<file path="src/rtl/spi_pkg.sv">
// Shared constants and types for the SPI transfer scheduler: SFR map, SPISR bits, FSM states.
package spi_pkg;

  localparam int unsigned DATA_W = 8;
  localparam int unsigned ADDR_W = 3;
  localparam int unsigned SS_W   = 8;

  localparam logic [ADDR_W-1:0] ADDR_CR1 = 3'd0;
  localparam logic [ADDR_W-1:0] ADDR_CR2 = 3'd1;
  localparam logic [ADDR_W-1:0] ADDR_BR  = 3'd2;
  localparam logic [ADDR_W-1:0] ADDR_DR1 = 3'd3;
  localparam logic [ADDR_W-1:0] ADDR_SR  = 3'd3;
  localparam logic [ADDR_W-1:0] ADDR_DR2 = 3'd5;

  localparam int unsigned SR_SPIF_BIT = 0;

  localparam logic [DATA_W-1:0] CR1_FORCE = 8'h10;
  localparam logic [DATA_W-1:0] CR2_VALUE = 8'h01;
  localparam logic [DATA_W-1:0] TMO_RDATA = 8'hFF;

  typedef enum logic [3:0] {
    ST_IDLE      = 4'd0,
    ST_WR_CR1    = 4'd1,
    ST_WR_CR2    = 4'd2,
    ST_WR_BR     = 4'd3,
    ST_WR_DR     = 4'd4,
    ST_WAIT_CLR  = 4'd5,
    ST_WAIT_DONE = 4'd6,
    ST_RD        = 4'd7,
    ST_ACK       = 4'd8
  } state_e;

  typedef struct packed {
    logic [ADDR_W-1:0] addr;
    logic [DATA_W-1:0] data;
  } sfr_wr_t;

endpackage

</file>
<file path="src/rtl/rr_arbiter.sv">
// Combinational round-robin arbiter: first requester at or after ptr_i, wrapping modulo N.
module rr_arbiter #(
  parameter int unsigned N  = 4,
  parameter int unsigned IW = (N > 1) ? $clog2(N) : 1
) (
  input  logic [N-1:0]  req_i,
  input  logic [IW-1:0] ptr_i,
  output logic          any_o,
  output logic [IW-1:0] gnt_idx_o,
  output logic [N-1:0]  gnt_oh_o
);

  always_comb begin
    int unsigned idx;
    logic        found;
    idx       = 0;
    found     = 1'b0;
    gnt_idx_o = '0;
    gnt_oh_o  = '0;
    for (int unsigned i = 0; i < N; i++) begin
      idx = (32'(ptr_i) + i) % N;
      if (!found && req_i[IW'(idx)]) begin
        found                = 1'b1;
        gnt_idx_o            = IW'(idx);
        gnt_oh_o[IW'(idx)]   = 1'b1;
      end
    end
    any_o = found;
  end

endmodule

</file>
<file path="src/rtl/spi_xfer_sched.sv">
// Round-robin scheduler sharing one SPI master among NREQ byte requesters via the SFR port.
module spi_xfer_sched
  import spi_pkg::*;
#(
  parameter int unsigned NREQ = 4,
  parameter int unsigned TMO  = 4096
) (
  input  logic                 clk,
  input  logic                 rst,
  input  logic [NREQ-1:0]      req,
  input  logic [8*NREQ-1:0]    req_cr1,
  input  logic [8*NREQ-1:0]    req_br,
  input  logic [8*NREQ-1:0]    req_wdata,
  output logic [NREQ-1:0]      ack,
  output logic                 err,
  output logic [DATA_W-1:0]    rdata,
  output logic                 busy,
  output logic                 sfrwe,
  output logic [ADDR_W-1:0]    sfraddr_w,
  output logic [ADDR_W-1:0]    sfraddr_r,
  output logic [DATA_W-1:0]    spidata_o,
  input  logic [DATA_W-1:0]    sfrdata_i,
  output logic [SS_W-1:0]      spssn_o
);

  localparam int unsigned IDX_W = (NREQ > 1) ? $clog2(NREQ) : 1;
  localparam int unsigned CNT_W = (TMO > 1) ? $clog2(TMO) : 1;

  state_e               state_q, state_d;
  logic [IDX_W-1:0]     gnt_q, gnt_d, ptr_q, ptr_d, arb_idx;
  logic [NREQ-1:0]      gnt_oh_q, gnt_oh_d, arb_oh;
  logic [CNT_W-1:0]     cnt_q, cnt_d;
  logic                 arb_any, tmo_hit;

  logic [NREQ-1:0]      ack_q, ack_d;
  logic                 err_q, err_d, busy_q, busy_d, sfrwe_q, sfrwe_d;
  logic [DATA_W-1:0]    rdata_q, rdata_d;
  logic [ADDR_W-1:0]    raddr_q, raddr_d;
  logic [SS_W-1:0]      spssn_q, spssn_d;
  sfr_wr_t              wr_q, wr_d;

  logic [DATA_W-1:0]    cr1_a   [NREQ];
  logic [DATA_W-1:0]    br_a    [NREQ];
  logic [DATA_W-1:0]    wdata_a [NREQ];

  for (genvar i = 0; i < NREQ; i++) begin : g_slice
    assign cr1_a[i]   = req_cr1[8*i +: 8];
    assign br_a[i]    = req_br[8*i +: 8];
    assign wdata_a[i] = req_wdata[8*i +: 8];
  end

  rr_arbiter #(.N(NREQ), .IW(IDX_W)) u_arb (
    .req_i     (req),
    .ptr_i     (ptr_q),
    .any_o     (arb_any),
    .gnt_idx_o (arb_idx),
    .gnt_oh_o  (arb_oh)
  );

  always_ff @(posedge clk or posedge rst) begin
    if (rst) begin
      state_q  <= ST_IDLE;
      gnt_q    <= '0;
      gnt_oh_q <= '0;
      ptr_q    <= '0;
      cnt_q    <= '0;
    end else begin
      state_q  <= state_d;
      gnt_q    <= gnt_d;
      gnt_oh_q <= gnt_oh_d;
      ptr_q    <= ptr_d;
      cnt_q    <= cnt_d;
    end
  end

  // Next state plus output next-values; outputs are registered from the next state.
  always_comb begin
    state_d  = state_q;
    gnt_d    = gnt_q;
    gnt_oh_d = gnt_oh_q;
    ptr_d    = ptr_q;
    cnt_d    = cnt_q;
    tmo_hit  = (cnt_q == CNT_W'(TMO - 1));

    case (state_q)
      ST_IDLE: begin
        if (arb_any) begin
          state_d  = ST_WR_CR1;
          gnt_d    = arb_idx;
          gnt_oh_d = arb_oh;
        end
      end
      ST_WR_CR1: state_d = ST_WR_CR2;
      ST_WR_CR2: state_d = ST_WR_BR;
      ST_WR_BR:  state_d = ST_WR_DR;
      ST_WR_DR: begin
        state_d = ST_WAIT_CLR;
        cnt_d   = '0;
      end
      // Waiting for SPIF low first rejects a finish flag left over from the previous byte.
      ST_WAIT_CLR: begin
        cnt_d = cnt_q + CNT_W'(1);
        if (tmo_hit)                           state_d = ST_ACK;
        else if (!sfrdata_i[SR_SPIF_BIT])      state_d = ST_WAIT_DONE;
      end
      ST_WAIT_DONE: begin
        cnt_d = cnt_q + CNT_W'(1);
        if (tmo_hit)                           state_d = ST_ACK;
        else if (sfrdata_i[SR_SPIF_BIT])       state_d = ST_RD;
      end
      ST_RD: state_d = ST_ACK;
      ST_ACK: begin
        state_d = ST_IDLE;
        ptr_d   = (gnt_q == IDX_W'(NREQ - 1)) ? '0 : IDX_W'(gnt_q + 1'b1);
      end
      default: state_d = ST_IDLE;
    endcase

    sfrwe_d = 1'b0;
    wr_d    = wr_q;
    raddr_d = ADDR_SR;
    spssn_d = '1;
    busy_d  = (state_d != ST_IDLE);
    ack_d   = '0;
    err_d   = err_q;
    rdata_d = rdata_q;

    case (state_d)
      ST_WR_CR1: begin
        sfrwe_d     = 1'b1;
        wr_d.addr   = ADDR_CR1;
        wr_d.data   = cr1_a[gnt_d] | CR1_FORCE;
      end
      ST_WR_CR2: begin
        sfrwe_d     = 1'b1;
        wr_d.addr   = ADDR_CR2;
        wr_d.data   = CR2_VALUE;
      end
      ST_WR_BR: begin
        sfrwe_d     = 1'b1;
        wr_d.addr   = ADDR_BR;
        wr_d.data   = br_a[gnt_d];
      end
      ST_WR_DR: begin
        sfrwe_d     = 1'b1;
        wr_d.addr   = ADDR_DR1;
        wr_d.data   = wdata_a[gnt_d];
      end
      ST_RD:   raddr_d = ADDR_DR2;
      ST_ACK:  ack_d   = gnt_oh_d;
      default: ;
    endcase

    if (state_d inside {ST_WR_DR, ST_WAIT_CLR, ST_WAIT_DONE, ST_RD}) begin
      spssn_d[3'(gnt_d)] = 1'b0;
    end

    if (state_q == ST_RD) begin
      rdata_d = sfrdata_i;
      err_d   = 1'b0;
    end else if ((state_q == ST_WAIT_CLR || state_q == ST_WAIT_DONE) && state_d == ST_ACK) begin
      rdata_d = TMO_RDATA;
      err_d   = 1'b1;
    end
  end

  always_ff @(posedge clk or posedge rst) begin
    if (rst) begin
      ack_q   <= '0;
      err_q   <= 1'b0;
      rdata_q <= '0;
      busy_q  <= 1'b0;
      sfrwe_q <= 1'b0;
      wr_q    <= '0;
      raddr_q <= ADDR_SR;
      spssn_q <= '1;
    end else begin
      ack_q   <= ack_d;
      err_q   <= err_d;
      rdata_q <= rdata_d;
      busy_q  <= busy_d;
      sfrwe_q <= sfrwe_d;
      wr_q    <= wr_d;
      raddr_q <= raddr_d;
      spssn_q <= spssn_d;
    end
  end

  assign ack       = ack_q;
  assign err       = err_q;
  assign rdata     = rdata_q;
  assign busy      = busy_q;
  assign sfrwe     = sfrwe_q;
  assign sfraddr_w = wr_q.addr;
  assign spidata_o = wr_q.data;
  assign sfraddr_r = raddr_q;
  assign spssn_o   = spssn_q;

endmodule

</file>
<file path="config.mk">
export PLATFORM = ihp-sg13g2
export DESIGN_NAME = spi_xfer_sched
export DESIGN_NICKNAME = d
export VERILOG_FILES = /design/src/rtl/spi_pkg.sv /design/src/rtl/rr_arbiter.sv /design/src/rtl/spi_xfer_sched.sv
export SDC_FILE = /design/constraint.sdc
export NUM_CORES = 1
export LEC_CHECK = 0
export BUFFER_PORTS_ARGS = -buffer_cell sg13g2_buf_1
export CORE_AREA = 18 18 146 117
export CTS_CLUSTER_SIZE = 7
export DETAILED_ROUTE_END_ITERATION = 6
export DIE_AREA = 0 0 164 135
export PLACE_DENSITY_LB_ADDON = 0.08
export SLEW_MARGIN = 20
export SYNTH_ARGS = -nofsm -noshare
export SYNTH_HDL_FRONTEND = slang
export SYNTH_SLANG_ARGS = --single-unit
</file>
<file path="constraint.sdc">
create_clock -name clk -period 2.2 [get_ports clk]
set_input_delay 0.11 -clock clk [delete_from_list [all_inputs] [get_ports clk]]
set_output_delay 0.11 -clock clk [all_outputs]
set_load 0.1 [all_outputs]
</file>
==> impl_metrics.yaml, run 1 <==
floorplan:
  die_y_um: 135
  row_count: 25
  core_mm2: 0.0121
  die_w_um: 164
  tap_cells: 0
  initial_core_util: 0.504
  design.die.area_mm2: 0.0221
  io_pins: 147
sta:
  tightest_slew_ps: 483
  clock_skew_ps: 6.94
  rsz0062_at_grt: "false"
  max_freq_ghz: 0.534
  fin_crit_ps: 1870
  hold_viol: 0
  finalCritPeriodShare: 0.851
  setup_tns_ps: 0
  finalSetupViolations: 0
  drv_fanout: 0
  relSlewSlack: 0.807
  holdWs_ps: 33.5
  drv_slew: 0
pwr:
  p_per_area_mw_per_mm2: 661
  p_leak_nw: 324
  p_total_mw: 4.81
  peakVddDrop_v: 0.00806
critical_path:
  cp_slowest_cell: "nor4_2"
  path_cells: "nor4_2, nand2_2, and2_1, nor2_2, buf_4, inv_4, mux4_1, a221oi_1, nand2_1"
  end_kind: "flip-flop"
  path_buf_inv: 2
  cp_top_family: "simple AND/OR/NAND/NOR gates"
  startpoint_type: "flip-flop"
  critPathKind: "reg2reg"
  cp_max_fo: 8
  critPathArrivalTime_ps: 1990
  slowest_delay_ps: 350
  cp.required_ps: 2320
global_route:
  grt_pass1_wl_um: 23800
  grtUsageTotal: 0.0937
  grt_max_degree: 9
  grt.overflow.total: 0
  grt_pass1_vias: 3605
  antenna_found_initial: 0
yosys:
  syn-cell-area_mm2: 0.00608
  synth_area_leaders: "dfrbpq_1 44%, o21ai_1 6.0%, mux4_1 5.6%"
  synth_ff_type: "dfrbpq_1"
  synthCells: 406
  yosysSeqAreaShare: 0.443
  synth_top_area_frac: 0.443
  ys_ff_latch: 55
  ys_types: 35
  yosys.area.top_type: "dfrbpq_1"
  yosysWarnings: 1
  syn-mean-instance-area_um2: 15.0
route:
  vias_per_cell: 6.13
  ant_nets: 0
  wirelength_um: 15100
  wl_per_cell_um: 26.8
  routed.top_layer: "Metal4"
  wl_metal4_um: 251
  metal2_length_um: 7920
  drtIter0Drc: 204
  drc: 0
  num_vias: 3461
  firstDrtPassIters: 4
  metal3WireLength_um: 6940
run_status:
  status: "complete, no violations"
final_layout:
  area_growth_pct: 19.8
  finalNonFillerCells: 565
  antennaDiodeCount: 0
  layout-drive-gt1-share: 0.0301
  design_area_mm2: 0.00729
  layout.nets: 676
clock_network:
  cts-root-buf: "buf_4"
  path_clk_slew_ps: 50
  cts.htree.levels: 3
  cts_inserted_buffers: 9
  cts_setup_buffers: 0
  cts_hold_buf: 0
  clock_path_buffers: 2
  clock_sinks: 55
  insertion_delay_ps: 230
  cts_tree: "done"
  cts_resized: 0
hold_path:
  hp-class: "in2reg"
placement:
  gp_congestion: 0.545
  io_buffers: 136
  dp.cells: 555
  hpwlAfterDp_um: 12500
  place_area_mm2: 0.00715
run:
  drv_cap: 0
## final timing paths
| check | endpoint | cells past startpoint | slack (ps) | from |
|---|---|---|---|---|
| max | spidata_o[0]$_DFFE_PP0P_ | 9 | 330 | state_q[2]$_DFF_PP0_ |
| min | rdata[5]$_DFFE_PP0P_ | 3 | 30 | sfrdata_i[5] |
| max reg2reg | spidata_o[0]$_DFFE_PP0P_ | 9 | 330 | state_q[2]$_DFF_PP0_ |
| min reg2reg | cnt_q[5]$_DFFE_PP0P_ | 2 | 290 | cnt_q[5]$_DFFE_PP0P_ |
| max in group asynchronous | cnt_q[2]$_DFFE_PP0P_ | 5 | 1400 | rst |
| min in group asynchronous | gnt_oh_q[0]$_DFF_PP0_ | 2 | 180 | rst |
## sequential cells by signal, summed over array words and instances (netlist names)
register and flops:
sfraddr_r 2, err 1, spidata_o 8, gnt_q 2, spssn_o 4, state_q 4, ptr_q 2, busy 1
cnt_q 12, sfrwe 1, sfraddr_w 2, rdata 8, gnt_oh_q 4, ack 4
## placed cells by master, fill, tap and decap left out, types with 5 or more instances in the layout
cell	count
dfrbpq_1	55
mux4_1	9
a22oi_1	25
nor2b_1	7
buf_4	10
nor4_1	10
nor2_1	22
buf_1	170
a21oi_1	36
nand2_1	32
nor3_1	10
nand3_1	25
a221oi_1	11
or2_1	7
inv_1	45
and2_1	13
nand2b_1	6
o21ai_1	40
tiehi	5
## metrics by stage
step / utilization / worst slack, ps
3_3_place_gp: 0.593 / 413
2_1_floorplan: - / 579
4_1_cts: 0.604 / 312
3_5_place_dp: 0.593 / 336
5_1_grt: 0.604 / 123
6_report: 0.604 / 327
## per-layer routing
metal	GRT usage	vias to the layer above
Metal1	-	1792
Metal2	0.233	1605
Metal3	0.152	64
Metal4	0	0
Metal5	0	-
## final cells by class
type / instances / area (µm²)
clock inverter: 1 / 5.44
timing repair buffer: 174 / 1280
sequential: 55 / 2690
tie: 6 / 43.5
fill: 688 / 4780
clock buffer: 9 / 131
multi-input combinational: 275 / 2890
inverter: 45 / 250
## cells in the mapped netlist, types with 2 or more instances
| master | instances |
|---|---|
| nor4_1 | 10 |
| or2_1 | 7 |
| o21ai_1 | 40 |
| a22oi_1 | 25 |
| nand3_1 | 25 |
| inv_1 | 44 |
| and2_1 | 13 |
| nor2b_1 | 7 |
| buf_1 | 26 |
| nand4_1 | 3 |
| nor3_1 | 10 |
| or4_1 | 3 |
| a21oi_1 | 36 |
| a221oi_1 | 11 |
| nand2_1 | 32 |
| a21o_1 | 2 |
| nand2b_1 | 6 |
| mux4_1 | 9 |
| mux2_1 | 3 |
| nor2_1 | 22 |
| or3_1 | 3 |
| xor2_1 | 2 |
| dfrbpq_1 | 55 |
## cell families after synthesis
family,count (synthesis),share of synthesized area
multiplexers,12,0.0653
XOR/XNOR,2,0.00477
flip-flops,55,0.443
other,2,0.00239
AO/OA/AOI/OAI,114,0.188
buffers and inverters,74,0.0799
AND/OR/NAND/NOR,147,0.216
## power breakdown
| part | internal, mW | switching (mW) |
|---|---|---|
| combinational | 0.766 | 1.72 |
| clock | 0.153 | 0.214 |
| sequential | 1.83 | 0.130 |
## worst reg2reg max path, stage by stage (launching register included)
cell,delay [ps]
dfrbpq_1,230
nor4_2,350
nand2_2,110
and2_1,180
nor2_2,230
buf_4,220
inv_4,70
mux4_1,130
a221oi_1,170
nand2_1,80
No activity file was read; power rests on OpenSTA's default activity.
==> inputs of run 2 (changes only) <==
--- a/config.mk
+++ b/config.mk
@@ -5,11 +5,12 @@
 export SDC_FILE = /design/constraint.sdc
 export NUM_CORES = 1
 export LEC_CHECK = 0
+export ABC_AREA = 1
 export BUFFER_PORTS_ARGS = -buffer_cell sg13g2_buf_1
-export CORE_AREA = 18 18 146 117
+export CORE_AREA = 18 18 148 119
 export CTS_CLUSTER_SIZE = 7
 export DETAILED_ROUTE_END_ITERATION = 6
-export DIE_AREA = 0 0 164 135
+export DIE_AREA = 0 0 166 137
 export PLACE_DENSITY_LB_ADDON = 0.08
 export SLEW_MARGIN = 20
 export SYNTH_ARGS = -nofsm -noshare
==> run 2 against run 1 <==
- maximum frequency fell by 2.7%
- die area up 2.7%
- first-iteration DRC count shrank 22%
- area after synthesis increased by 5.6%
- critical endpoint is now spidata_o[3]$_DFFE_PP0P_
- worst setup slack got worse by 52 ps
- routed wire length fell by 3.8%
- worst hold slack improved by 5.9 ps
- cell area increased by 4.0%
- final cell count increased by 19%
- power is 7.0% higher
- highest routed layer is now Metal5
- count of clock-buffer cells in the layout did not move
- sequential cell count stayed put
==> impl_metrics.yaml, run 2 <==
yosys:
  ys_types: 31
  yosysSeqAreaShare: 0.419
  syn-mean-instance-area_um2: 12.6
  synth_area_leaders: "dfrbpq_1 42%, nand2_1 12%, nor2_1 7.8%"
  syn-cell-area_mm2: 0.00642
  ys_ff_latch: 55
  synthMostInstantiatedCell: "nand2_1"
  synth_ff_type: "dfrbpq_1"
  yosysWarnings: 1
  ys_top_cells_by_count: "102 x nand2_1, 85 x inv_1, 69 x nor2_1"
  synth_top_area_frac: 0.419
  synthCells: 510
  yosys.area.top_type: "dfrbpq_1"
sta:
  tightest_slew_ps: 450
  drv_fanout: 0
  finalCritPeriodShare: 0.875
  drv_slew: 0
  rsz0062_at_grt: "false"
  relSlewSlack: 0.821
  clock_skew_ps: 5.14
  holdWs_ps: 39.4
  setup_tns_ps: 0
  fin_crit_ps: 1930
  max_freq_ghz: 0.519
  hold_viol: 0
  finalSetupViolations: 0
pwr:
  p_comb_frac: 0.550
  switchingPower_mw: 2.34
  p_leak_nw: 354
  peakVddDrop_v: 0.00726
  p_seq_frac: 0.382
  clkPwrFrac: 0.068
  p_per_area_mw_per_mm2: 680
  p_sw_frac: 0.455
  internal-power_mw: 2.81
final_layout:
  antennaDiodeCount: 0
  design_area_mm2: 0.00758
  final_cell_mix: "159 x buf_1, 102 x nand2_1, 86 x inv_1, 69 x nor2_1, 54 x dfrbpq_1"
  area_growth_pct: 18.0
  ff_latch_area_mm2: 0.00270
  layout.nets: 781
  mostFrequentLayoutCell: "buf_1"
  multi_input_area_mm2: 0.00293
  fillCellCount: 720
  largest_reg_flops: 12
  finalNonFillerCells: 670
  layout-drive-gt1-share: 0.0701
  max_flop_register: "cnt_q"
clock_network:
  cts_hold_buf: 0
  clock_sinks: 55
  insertion_delay_ps: 230
  path_clk_slew_ps: 50
  clock_path_buffers: 2
  cts_tree: "done"
  cts-root-buf: "buf_4"
  cts_inserted_buffers: 9
  cts.htree.levels: 3
global_route:
  grt_max_degree: 9
  grt_pass1_vias: 3644
  antenna_found_initial: 0
  grt_pass1_wl_um: 22700
  grt.overflow.total: 0
  grtUsageTotal: 0.0857
placement:
  place_area_mm2: 0.00742
  dp.cells: 658
  io_buffers: 136
  hpwlAfterDp_um: 12200
  gp_congestion: 0.600
critical_path:
  regToRegEndpoint: "spidata_o[3]$_DFFE_PP0P_"
  critPathKind: "reg2reg"
  end_kind: "flip-flop"
  cp_max_fo: 8
  path_cells: "buf_2, nand2_1, nand2_2, nand2_1, nand2_1, inv_1, nand2_2, nand3_1, nand2_1, nand2b_2, nor2_2, buf_8, buf_2, nand2_1, o21ai_1, nor2_1, nor2_1, nor2_1, a21oi_1"
  r2r_start: "ptr_q[0]$_DFFE_PP0P_"
  regToRegSetupSlack_ps: 270
  path_common_cell: "nand2_1"
  startpoint_type: "flip-flop"
  rr_worst_depth: 19
  cp.required_ps: 2310
  cp_slowest_cell: "dfrbpq_2"
  slowest_delay_ps: 240
  critPathArrivalTime_ps: 2030
hold_path:
  hp-class: "in2reg"
  min_to: "rdata[7]$_DFFE_PP0P_"
  worstHoldPathCells: 3
  worst_hold_startpoint: "sfrdata_i[7]"
route:
  firstDrtPassIters: 5
  wirelength_um: 14500
  metal3WireLength_um: 6730
  ant_nets: 0
  metal2_length_um: 7470
  wl_per_cell_um: 21.7
  wl_metal4_um: 328
  drc: 0
  routed.top_layer: "Metal5"
  num_vias: 3518
  drtIter0Drc: 160
  vias_per_cell: 5.25
floorplan:
  die_y_um: 137
  row_count: 26
  design.die.area_mm2: 0.0227
  tap_cells: 0
  die_w_um: 166
  initial_core_util: 0.504
  io_pins: 147
  core_mm2: 0.0127
run_status:
  status: "complete, no violations"
run:
  drv_cap: 0
==> run 2: cell count changes after synthesis, sizes merged, moves of 8 or more <==
cell,change
nand3,-8
and2,-13
nor2,+54
a22oi,-8
nor4,-11
buf,-10
a221oi,-10
inv,+48
nand2,+79
mux4,-9
==> run 2: repair_timing <==
item | 4_1_cts | 5_1_grt
gates resized for setup | 0 | 3
endpoints found under the setup margin | 0 | 8
setup buffers | 0 | 2
==> run 2: metal layers <==
layer / global-route usage / vias up
Metal5: 0 / -
Metal4: 0 / 2
Metal3: 0.144 / 62
Metal2: 0.207 / 1496
Metal1: - / 1958
==> run 2: worst max-delay path by stage <==
stage                              start                        to  slack, ps  cells past startpoint
finish              ptr_q[0]$_DFFE_PP0P_  spidata_o[3]$_DFFE_PP0P_        270                     19
detailed placement  ptr_q[0]$_DFFE_PP0P_  spidata_o[1]$_DFFE_PP0P_        160                     19
CTS                 ptr_q[0]$_DFFE_PP0P_  spidata_o[3]$_DFFE_PP0P_        150                     19
global route        ptr_q[0]$_DFFE_PP0P_  spidata_o[3]$_DFFE_PP0P_         20                     19
global placement    ptr_q[0]$_DFFE_PP0P_  spidata_o[1]$_DFFE_PP0P_        210                     19
floorplan           ptr_q[0]$_DFFE_PP0P_  spidata_o[3]$_DFFE_PP0P_        640                     16
==> run 2: worst max-delay path: cells and delay by family, from the launching register on <==
kind                   cells  cell delay, ps
AND/OR/NAND/NOR           13            1040
buffers and inverters      4             420
flip-flops                 1             240
AO/OA/AOI/OAI              2             110
==> run 2: final cells by class <==
class,instances,area share
inverters,93,0.0701
multi-input cells,341,0.387
repair buffers,165,0.163
flip-flops and latches,55,0.356
clock buffers,9,0.0172
clock inverters,1,0.000718
tie cells,6,0.00575
==> run 2: power by group through the flow <==
stage	Sequential [mW]	Combinational [mW]	Clock, mW
2_1_floorplan	2.58	1.68	0
6_report	1.97	2.83	0.350
3_3_place_gp	1.99	2.79	0
5_1_grt	2.00	3.12	0.394
4_1_cts	1.97	2.83	0.362
3_5_place_dp	1.99	2.83	0
==> run 2: per-stage QoR <==
| step | utilization | worst slack (ps) | power [mW] |
|---|---|---|---|
| after floorplan | - | 639 | 4.26 |
| after global placement | 0.583 | 214 | 4.77 |
| after detailed placement | 0.583 | 155 | 4.81 |
| after CTS | 0.593 | 148 | 5.17 |
| after global routing | 0.595 | 23.9 | 5.51 |
| final | 0.595 | 275 | 5.15 |
==> run 2: cells by family (layout without fill, tap and decap cells) <==
kind of cell              count (synthesis)  in the layout  share of synthesized area
xor gates and xnor gates                  3              3                    0.00678
DFF                                      55             55                      0.419
buffers and inverters                   112            268                      0.122
and+or+nand+nor                         244            244                      0.308
AOI/OAI and AO/OA                        94             94                      0.142
other                                     2              6                    0.00226
